**config.mk**
```make
export PLATFORM = ihp-sg13g2
export DESIGN_NAME = instr_fetch_unit
export DESIGN_NICKNAME = d
export VERILOG_FILES = /design/src/rtl/instr_fetch_unit.sv
export SDC_FILE = /design/constraint.sdc
export NUM_CORES = 1
export LEC_CHECK = 0
export BUFFER_PORTS_ARGS = -buffer_cell sg13g2_buf_2
export CORE_MARGIN = 20
export CORE_UTILIZATION = 61
export CTS_BUF_LIST = sg13g2_buf_16
export CTS_CLUSTER_DIAMETER = 30
export DETAILED_ROUTE_END_ITERATION = 10
export GPL_ROUTABILITY_DRIVEN = 1
export HOLD_SLACK_MARGIN = 0.12
export PLACE_DENSITY = 0.95
export SYNTH_ARGS = -nofsm -noshare
export SYNTH_HDL_FRONTEND = slang
export SYNTH_SLANG_ARGS = --single-unit
export TNS_END_PERCENT = 1
```
**constraint.sdc**
```tcl
create_clock -name clk -period 4 [get_ports clk]
set_input_delay 0.4 -clock clk [delete_from_list [all_inputs] [get_ports clk]]
set_output_delay 0.4 -clock clk [all_outputs]
set_load 0.1 [all_outputs]
```
**src/rtl/instr_fetch_unit.sv**
```systemverilog
`default_nettype none
`timescale 1ns/1ps
// ============================================================================
// Module   : instr_fetch_unit
// Purpose  : Fetch stage in front of decode. It owns the PC, issues in-order
//            word requests to instruction memory, buffers the returned words
//            in a small FIFO and presents {pc, instr, opcode} to decode.
//            A branch/jump redirect flushes the FIFO and discards responses
//            that are still in flight.
// Ports    : clk, rst_n                        clock, async active-low reset
//            imem_req_valid/ready/addr         request channel (valid/ready)
//            imem_rsp_valid/data               response channel (valid only)
//            redirect_valid/pc                 branch/jump redirect pulse
//            id_valid/ready/pc/instr/opcode    decode handshake and payload
//            id_illegal                        unsupported-opcode flag
// Params   : RESET_PC  first fetch address after reset
//            DEPTH     limit on outstanding requests + buffered words (1..4)
// Options  : IFU_OPCODE_CHECK_EN  when defined, id_illegal flags opcodes
//            outside the supported set; otherwise id_illegal is tied to 0.
// Revision : 1.0  initial release
// ============================================================================
module instr_fetch_unit #(
  parameter logic [31:0] RESET_PC = 32'h0000_0000,
  parameter int          DEPTH    = 2
) (
  input  logic        clk,
  input  logic        rst_n,
  output logic        imem_req_valid,
  input  logic        imem_req_ready,
  output logic [31:0] imem_req_addr,
  input  logic        imem_rsp_valid,
  input  logic [31:0] imem_rsp_data,
  input  logic        redirect_valid,
  input  logic [31:0] redirect_pc,
  output logic        id_valid,
  input  logic        id_ready,
  output logic [31:0] id_pc,
  output logic [31:0] id_instr,
  output logic [6:0]  id_opcode,
  output logic        id_illegal
);

  // Storage is rounded up to a power of two; pointers wrap at DEPTH-1.
  localparam int              c_PW       = (DEPTH > 1) ? $clog2(DEPTH) : 1;
  localparam int              c_SLOTS    = 1 << c_PW;
  localparam logic [c_PW-1:0] c_LAST     = c_PW'(DEPTH - 1);
  localparam logic [2:0]      c_DEPTH    = 3'(DEPTH);
  localparam logic [31:0]     c_RESET_PC = {RESET_PC[31:2], 2'b00};

  localparam logic [1:0] c_BOOT  = 2'd0;
  localparam logic [1:0] c_RUN   = 2'd1;
  localparam logic [1:0] c_DRAIN = 2'd2;

  logic [1:0]      r_state;
  logic [1:0]      w_state_nxt;
  logic [31:0]     r_pc;
  logic [2:0]      r_outstanding;
  logic [2:0]      r_discard;

  // Tag FIFO: addresses of issued requests, popped by every response.
  logic [31:0]     r_tag [c_SLOTS];
  logic [c_PW-1:0] r_tag_wr;
  logic [c_PW-1:0] r_tag_rd;

  // Instruction FIFO towards decode.
  logic [31:0]     r_fifo_pc    [c_SLOTS];
  logic [31:0]     r_fifo_instr [c_SLOTS];
  logic [c_PW-1:0] r_wr_ptr;
  logic [c_PW-1:0] r_rd_ptr;
  logic [2:0]      r_count;

  logic            w_credit;
  logic            w_req_valid;
  logic            w_req_fire;
  logic            w_drop_std;
  logic            w_push;
  logic            w_id_valid;
  logic            w_pop;
  logic [2:0]      w_inflight;
  logic [31:0]     w_head_instr;
  logic            w_unused_bits;

  function automatic logic [c_PW-1:0] f_next(input logic [c_PW-1:0] p);
    if (p == c_LAST) return '0;
    return p + 1'b1;
  endfunction

  // Credit counts both in-flight requests and words already buffered, so a
  // response can always be pushed without overflow.
  assign w_credit    = ({1'b0, r_outstanding} + {1'b0, r_count}) < {1'b0, c_DEPTH};
  assign w_req_valid = (r_state != c_BOOT) && w_credit && !redirect_valid;
  assign w_req_fire  = w_req_valid && imem_req_ready;

  // A response is dropped while discards are pending or when it coincides
  // with a redirect; otherwise it is buffered.
  assign w_drop_std  = imem_rsp_valid && (r_discard != 3'd0);
  assign w_push      = imem_rsp_valid && (r_discard == 3'd0) && !redirect_valid;

  assign w_id_valid  = (r_count != 3'd0) && !redirect_valid;
  assign w_pop       = w_id_valid && id_ready;

  // Requests still owed a response after this cycle's response (if any).
  assign w_inflight  = r_outstanding - 3'(imem_rsp_valid);

  // Low bits of the redirect target are ignored; the PC is forced aligned.
  assign w_unused_bits = &{1'b0, redirect_pc[1:0]};

  always_comb begin
    w_state_nxt = r_state;
    case (r_state)
      c_BOOT:  w_state_nxt = c_RUN;
      c_RUN:   if (redirect_valid && (w_inflight != 3'd0)) w_state_nxt = c_DRAIN;
      c_DRAIN: if (!redirect_valid &&
                   ((r_discard == 3'd0) || (w_drop_std && (r_discard == 3'd1))))
                 w_state_nxt = c_RUN;
      default: w_state_nxt = c_BOOT;
    endcase
  end

  always_ff @(posedge clk or negedge rst_n) begin
    if (!rst_n) begin
      r_state       <= c_BOOT;
      r_pc          <= c_RESET_PC;
      r_outstanding <= 3'd0;
      r_discard     <= 3'd0;
    end else begin
      r_state       <= w_state_nxt;
      r_outstanding <= r_outstanding + 3'(w_req_fire) - 3'(imem_rsp_valid);
      if (redirect_valid) begin
        r_pc      <= {redirect_pc[31:2], 2'b00};
        r_discard <= w_inflight;
      end else begin
        if (w_req_fire) r_pc <= r_pc + 32'd4;
        if (w_drop_std) r_discard <= r_discard - 3'd1;
      end
    end
  end

  // Tag FIFO is not flushed on redirect: discarded responses still consume
  // their tags so later tags stay aligned with later responses.
  always_ff @(posedge clk or negedge rst_n) begin
    if (!rst_n) begin
      for (int i = 0; i < c_SLOTS; i++) r_tag[i] <= '0;
      r_tag_wr <= '0;
      r_tag_rd <= '0;
    end else begin
      if (w_req_fire) begin
        r_tag[r_tag_wr] <= r_pc;
        r_tag_wr        <= f_next(r_tag_wr);
      end
      if (imem_rsp_valid) r_tag_rd <= f_next(r_tag_rd);
    end
  end

  always_ff @(posedge clk or negedge rst_n) begin
    if (!rst_n) begin
      for (int i = 0; i < c_SLOTS; i++) begin
        r_fifo_pc[i]    <= '0;
        r_fifo_instr[i] <= '0;
      end
      r_wr_ptr <= '0;
      r_rd_ptr <= '0;
      r_count  <= 3'd0;
    end else if (redirect_valid) begin
      r_wr_ptr <= '0;
      r_rd_ptr <= '0;
      r_count  <= 3'd0;
    end else begin
      if (w_push) begin
        r_fifo_pc[r_wr_ptr]    <= r_tag[r_tag_rd];
        r_fifo_instr[r_wr_ptr] <= imem_rsp_data;
        r_wr_ptr               <= f_next(r_wr_ptr);
      end
      if (w_pop) r_rd_ptr <= f_next(r_rd_ptr);
      r_count <= r_count + 3'(w_push) - 3'(w_pop);
    end
  end

  assign w_head_instr   = r_fifo_instr[r_rd_ptr];
  assign imem_req_valid = w_req_valid;
  assign imem_req_addr  = r_pc;
  assign id_valid       = w_id_valid;
  assign id_pc          = r_fifo_pc[r_rd_ptr];
  assign id_instr       = w_head_instr;
  assign id_opcode      = w_head_instr[6:0];

`ifdef IFU_OPCODE_CHECK_EN
  logic w_opcode_ok;

  always_comb begin
    w_opcode_ok = 1'b0;
    case (w_head_instr[6:0])
      7'b0110011, 7'b0000011, 7'b0010011, 7'b1100111,
      7'b0100011, 7'b1100011, 7'b0010111, 7'b0110111,
      7'b1101111, 7'b1010011, 7'b0000111, 7'b0100111: w_opcode_ok = 1'b1;
      default:                                        w_opcode_ok = 1'b0;
    endcase
  end

  assign id_illegal = w_id_valid && !w_opcode_ok;
`else
  assign id_illegal = 1'b0;
`endif

endmodule
`default_nettype wire

```
==> summary.md, run 1 <==
| Metric | Value |
|---|---|
| Run status | `complete, no violations` |
| Initial antenna violation count | `0` |
| Endpoints failing hold | `0` |
| Area leader, netlist | `dfrbpq_1` |
| Cts-stage hold buffer count | `0` |
| DRT Pass-1 Iters | `5` |
| Full die area | `0.0483 mm^2` |
| Slowest CP cell | `buf_1` |
| Grt Metal2 use | `31.4%` |
| # port buffers | `168` |
| Routed Metal4 length | `3100 um` |
| RSZ-0062 raised after global routing | `false` |
| Crit path buf inv count | `4` |
| Largest cells by area after synthesis | `dfrbpq_1, mux2_1, o21ai_1` |
| Largest net degree at the start of global routing | `9` |
| Xor-xnor portion of the synthesized cell area | `0.662%` |
| Post-Synthesis Cells | `954` |
| Overall global routing resource usage | `12.0%` |
| Crit Path Class | `flip-flop to flip-flop` |
| Metal3 WL post-DR | `18500 um` |
| CP peak stage delay | `0.30 ns` |
| Post-synthesis sequential area ratio | `56.9%` |
| Wire length per cell | `35.3 um` |
| Num Clock Sinks | `229` |
| Setup TNS | `0 ns` |
| Synth cell count leaders | `dfrbpq_1, mux2_1, o21ai_1` |
| CTS tree | `done` |
| Fmax | `446 MHz` |
| Top Usage Layer GRT | `Metal2` |
| Num ports | `176` |
| Yosys cell types | `37` |
| CTS resizes | `0` |
| Vias in the first global route | `8651` |
| Max-fanout violation count | `0` |
| Fillers | `962` |
| Total via count in the routed design | `8685` |
| # rows | `46` |
| P_leak | `0.682 uW` |
| Fin crit period | `2.24 ns` |
| Clk Latency, worst-skew pair | `0.27 ns` |
| RePlAce Congestion | `0.568` |
| Metal2 Routed Length | `22600 um` |
| Area Overhead vs Synth | `24.6%` |
| Share of cells above drive strength 1 | `22.6%` |
| Rel. slew slack | `75.0%` |
| WP data required | `4.14 ns` |
| Ys flop type | `dfrbpq_1` |
| Maximum clock path buffer count | `3` |
| Number of CTS-inserted buffers | `61` |
| Clock H-tree levels | `3` |
| GR Layer Usage Metal4 | `1.04%` |
| Post-synthesis compound-gate area fraction | `7.38%` |
| CP Data Arrival Time | `2.39 ns` |
| Core Area | `0.0312 mm^2` |
| Syn avg cell area | `20.7 um^2` |
| Fin Clk Skew | `0.00590 ns` |
| Startpoint Class | `flip-flop` |
| Starting Density | `63.2%` |
| Overflow after GRT | `0` |
| Pins Over Slew Limit | `0` |
| Most used cell, CP | `buf_1` |
| First-pass GRT wire length | `66900 um` |
| Diodes inserted | `0` |
| DRC Markers | `0` |
| CP Capture Type | `flip-flop` |
| Max Cap Viol | `0` |
| Reg clk slew, reported paths | `0.02 ns` |
| HP Class | `flip-flop to flip-flop` |
| Least-Margin Pin Slew | `0.627 ns` |
| Final period util | `56.0%` |
| CP cell instances | `nor3_2 > nand4_1 > inv_2 > nand2_2 > nor2_2 > buf_1 > buf_1 > buf_1 > mux2_1` |
| Placed instance count | `1146` |
| Metal3 Use GR | `17.3%` |
| Syn. warnings | `1` |
| Mux contribution to synthesized area | `17.4%` |
| Hpwl dp | `28800 um` |
| Root Buffer | `buf_16` |
| Simple-Gate Fraction of Synth Area | `11.8%` |
| Tapcell count | `0` |
| Die W | `220 um` |
| DRT antenna net count | `0` |
| Synth top area share | `56.9%` |
| Mapped cell area | `0.0197 mm^2` |
| Starting DRT DRC Count | `570` |
| Final setup viols | `0` |
| Peak VDD IR | `5740 uV` |
| Die Y | `220 um` |
| Power per Cell Area | `467 mW/mm^2` |
| Count leader, synth | `dfrbpq_1` |
| Postcts setup bufs | `0` |
| Nets@finish | `1279` |
| CP delay by family, top | `buffers and inverters` |
| DR vias/cell | `6.92` |
| Wirelength, routed | `44300 um` |
| #FFs+latches synth | `229` |
| Cell Count, Final, Fillers Out | `1255` |
| Crit-path max FO | `8` |
| Largest family of logic cells by synthesized area | `multiplexers` |
==> final timing paths <==
path / end / start / cells past startpoint / slack (ns)
max: r_tag[55] / r_count[1] / 9 / 1.76
min: r_fifo_pc[6] / r_fifo_pc[6] / 2 / 0.28
max reg2reg: r_tag[55] / r_count[1] / 9 / 1.76
min reg2reg: r_fifo_pc[6] / r_fifo_pc[6] / 2 / 0.28
max in group asynchronous: r_fifo_instr[35] / rst_n / 6 / 2.50
min in group asynchronous: r_fifo_pc[15] / rst_n / 1 / 0.35
==> final cells by class <==
class | count | area [um^2] | share of cell area [%]
Clock buffer | 71 | 3220 | 13.1
Clock inverter | 38 | 307 | 1.25
Inverter | 14 | 78.0 | 0.318
Multi-Input combinational cell | 616 | 7350 | 29.9
Sequential cell | 229 | 11200 | 45.7
Tie cell | 5 | 36.3 | 0.148
Timing Repair Buffer | 282 | 2360 | 9.59
==> routing by layer <==
metal | up-vias | share of wire [%]
Metal1 | 4044 | -
Metal2 | 4179 | 51
Metal3 | 458 | 42
Metal4 | 4 | 7.0
Metal5 | - | 0.0090
==> cells in the final DEF, fill, tap and decap left out, types with 11 or more instances in the layout <==
cell type and count:
or3_1 11, nand3_1 30, buf_16 71, o21ai_1 72, inv_1 22, buf_1 111, buf_2 171, inv_2 17
dfrbpq_1 229, nand4_1 14, mux2_1 187, inv_4 13, nor2_1 49, a21oi_1 69, nor2b_1 45, nand2_1 67
==> state kept, by name, summed over array words and instances (netlist names) <==
register	cells
r_tag	60
r_fifo_pc	60
r_state	2
r_fifo_instr	64
r_rd_ptr	1
imem_req_addr	30
r_tag_rd	1
r_tag_wr	1
r_count	3
r_discard	3
r_outstanding	3
r_wr_ptr	1
==> power by group <==
part / switching [uW] / total, uW / internal (uW)
clock: 1020 / 3650 / 2630
combinational: 2190 / 3120 / 934
sequential: 381 / 4710 / 4330
total: 3590 / 11500 / 7890
==> stage by stage <==
step	cell area (um^2)	utilization (%)	setup WS, ns	hold slack [ns]	power [uW]
2_1_floorplan	19700	-	2.17	0.263	7070
3_3_place_gp	21000	67.4	1.81	0.270	7610
3_5_place_dp	21000	67.4	1.76	0.276	7730
4_1_cts	24600	78.7	1.76	0.282	11500
5_1_grt	24600	78.7	1.67	0.295	11800
6_report	24600	78.7	1.76	0.279	11500
==> worst min-delay path, delay by kind of cell, from the launching register on <==
family / cells / cell delay, ns
flops: 1 / 0.17
simple gates: 1 / 0.04
compound gates: 1 / 0.04
==> logic make-up after synthesis <==
family                 count (synthesis)
other                                  1
buffers and inverters                108
AO/OA/AOI/OAI                        156
AND/OR/NAND/NOR                      262
flip-flops                           229
multiplexers                         189
XOR/XNOR                               9
No activity file was read; power rests on OpenSTA's default activity.
==> inputs of run 2 (changes only) <==
--- a/config.mk
+++ b/config.mk
@@ -7,13 +7,13 @@
 export LEC_CHECK = 0
 export BUFFER_PORTS_ARGS = -buffer_cell sg13g2_buf_2
 export CORE_MARGIN = 20
-export CORE_UTILIZATION = 61
+export CORE_UTILIZATION = 51
 export CTS_BUF_LIST = sg13g2_buf_16
 export CTS_CLUSTER_DIAMETER = 30
 export DETAILED_ROUTE_END_ITERATION = 10
 export GPL_ROUTABILITY_DRIVEN = 1
 export HOLD_SLACK_MARGIN = 0.12
-export PLACE_DENSITY = 0.95
+export PLACE_DENSITY = 0.89
 export SYNTH_ARGS = -nofsm -noshare
 export SYNTH_HDL_FRONTEND = slang
 export SYNTH_SLANG_ARGS = --single-unit
==> constraint.sdc (replaced) <==
create_clock -name clk -period 1.8 [get_ports clk]
set_input_delay 0.18 -clock clk [delete_from_list [all_inputs] [get_ports clk]]
set_output_delay 0.18 -clock clk [all_outputs]
set_load 0.1 [all_outputs]
==> run 2 against run 1 <==
Compared with the run above: the flow now finishes with violations (fanout limit); sequential power is 120% higher; sequential share of layout area decreased by 3.5 points; final area grew 8.2%; die area increased by 16%; via count up 3.1%; fmax grew 33%.
==> summary.md, run 2 (synthesized netlist as in run 1, its figures left out) <==
| Metric | Value |
|---|---|
| Min-Delay Path Depth | `3` |
| First-pass GRT wire length | `70500 um` |
| Slowest CP cell | `nand4_1` |
| Die W | `237 um` |
| Wirelength, routed | `47000 um` |
| Endpoints failing hold | `0` |
| Core Area | `0.0378 mm^2` |
| CP peak stage delay | `0.24 ns` |
| Number of CTS-inserted buffers | `74` |
| CTS tree | `done` |
| Reg2reg end | `r_tag[61]` |
| Final setup viols | `0` |
| Starting DRT DRC Count | `729` |
| Total via count in the routed design | `8951` |
| Placed instance count | `1165` |
| Power per Cell Area | `1020 mW/mm^2` |
| Peak VDD IR | `20100 uV` |
| Root Buffer | `buf_16` |
| Largest net degree at the start of global routing | `17` |
| Hold Path End | `imem_req_addr[26]` |
| Reg-to-reg setup timing slack | `0.12 ns` |
| Startpoint Class | `flip-flop` |
| Wire length per cell | `34.8 um` |
| Metal2 Routed Length | `25200 um` |
| Post-route cell area | `0.0266 mm^2` |
| CP Data Arrival Time | `1.85 ns` |
| Fmax | `595 MHz` |
| # rows | `51` |
| Crit Path Class | `flip-flop to flip-flop` |
| Clk Latency, worst-skew pair | `0.30 ns` |
| Run status | `complete, but fails checks` |
| WP data required | `1.97 ns` |
| Max reg flops | `64` |
| Max-fanout violation count | `1` |
| Tapcell count | `0` |
| R2R Path Start | `r_count[1]` |
| DRT Pass-1 Iters | `5` |
| Overflow after GRT | `0` |
| Diodes inserted | `0` |
| Pins Over Slew Limit | `0` |
| Starting Density | `52.1%` |
| Metal3 WL post-DR | `19200 um` |
| Maximum clock path buffer count | `3` |
| HP Class | `primary input to flip-flop` |
| DRT antenna net count | `0` |
| Die Y | `237 um` |
| Fin crit period | `1.68 ns` |
| Placed cell area | `0.0215 mm^2` |
| Max Cap Viol | `0` |
| Least-Margin Pin Slew | `0.278 ns` |
| Commonest non-fill, non-tap cell in the layout | `dfrbpq_1` |
| Hpwl dp | `29000 um` |
| P_leak | `1.01 uW` |
| CP delay by family, top | `simple AND/OR/NAND/NOR gates` |
| Cell Count, Final, Fillers Out | `1349` |
| CP Capture Type | `flip-flop` |
| Share of cells above drive strength 1 | `22.5%` |
| Full die area | `0.0560 mm^2` |
| DRC Markers | `0` |
| Commonest non-fill, non-tap cells in the layout | `dfrbpq_1, mux2_1, buf_2, buf_1, buf_16` |
| CTS resizes | `0` |
| Num Clock Sinks | `229` |
| Overall global routing resource usage | `11.1%` |
| Failing checks | `fanout limit` |
| Crit-path max FO | `8` |
| CP cell instances | `nor3_2 > nand4_1 > inv_2 > nand2_2 > nor2_2 > buf_2 > mux2_1` |
| Clock H-tree levels | `4` |
| Top reg by flops | `r_fifo_instr` |
| Crit path buf inv count | `2` |
| Rel. slew slack | `88.9%` |
| Biggest regs | `r_fifo_instr: 64 flops, r_fifo_pc: 60 flops, r_tag: 60 flops` |
| Reg clk slew, reported paths | `0.02 ns` |
| Num ports | `176` |
| Fin Clk Skew | `0.00895 ns` |
| Top Metal Used | `Metal5` |
| Nets@finish | `1375` |
| RePlAce Congestion | `0.541` |
| # port buffers | `168` |
| Routed Metal4 length | `2550 um` |
| DR vias/cell | `6.64` |
| Vias in the first global route | `8875` |
| Area Overhead vs Synth | `34.8%` |
| Final period util | `93.3%` |
| Reg2Reg Depth | `7` |
| RSZ-0062 raised after global routing | `true` |
| Initial antenna violation count | `0` |
| HP Start | `redirect_pc[26]` |
-- run 2: area by class of cell --
class	count	area (um^2)
multi-input cells	616	7350
repair buffers	365	3870
clock inverters	37	265
fillers	1396	11300
flip-flops and latches	229	11200
clock buffers	83	3760
inverters	14	78.0
tie cells	5	36.3
-- run 2: layer usage --
layer	up-vias	global-route usage (%)
Metal5	-	0
Metal4	12	0.510
Metal3	420	16.1
Metal2	4276	29.1
Metal1	4243	-
-- run 2: worst max-delay path by stage --
| stage | cells after the start | slack, ns | startpoint | end |
|---|---|---|---|---|
| 2_1_floorplan | 8 | 0.17 | imem_req_addr[10] | imem_req_addr[24] |
| 3_3_place_gp | 8 | 0.22 | redirect_valid | r_tag[47] |
| 3_5_place_dp | 7 | 0.18 | r_count[1] | r_tag[40] |
| 4_1_cts | 7 | 0.13 | r_count[1] | r_tag[61] |
| 5_1_grt | 7 | -0.02 | r_count[2] | r_tag[61] |
| 6_report | 7 | 0.12 | r_count[1] | r_tag[61] |
-- run 2: repair_timing --
item	CTS	global route
setup buffers	0	4
hold endpoints to repair	92	0
endpoints found under the setup margin	0	2
hold buffers	60	0
-- run 2: stage by stage --
step                hold WS [ns]  power (uW)  worst slack, ns  util [%]  setup TNS [ns]
finish                     0.143       27200            0.121      70.2               0
global route               0.123       27900          -0.0159      70.2         -0.0202
floorplan                  0.263       15700            0.168         -               0
CTS                        0.120       27000            0.126      70.1               0
detailed placement         0.276       17600            0.178      56.9               0
global placement           0.271       17300            0.215      56.9               0
-- run 2: where the power goes --
part	switching (uW)	internal, uW
Clock	2460	6770
Sequential	882	9620
Combinational	4950	2470
Total	8290	18900
-- run 2: worst reg2reg max path: cells and delay by family, from the launching register on --
kind	cells	stage delay (ns)
DFF	1	0.23
muxes	1	0.21
buffers and inverters	2	0.38
and+or+nand+nor	4	0.73
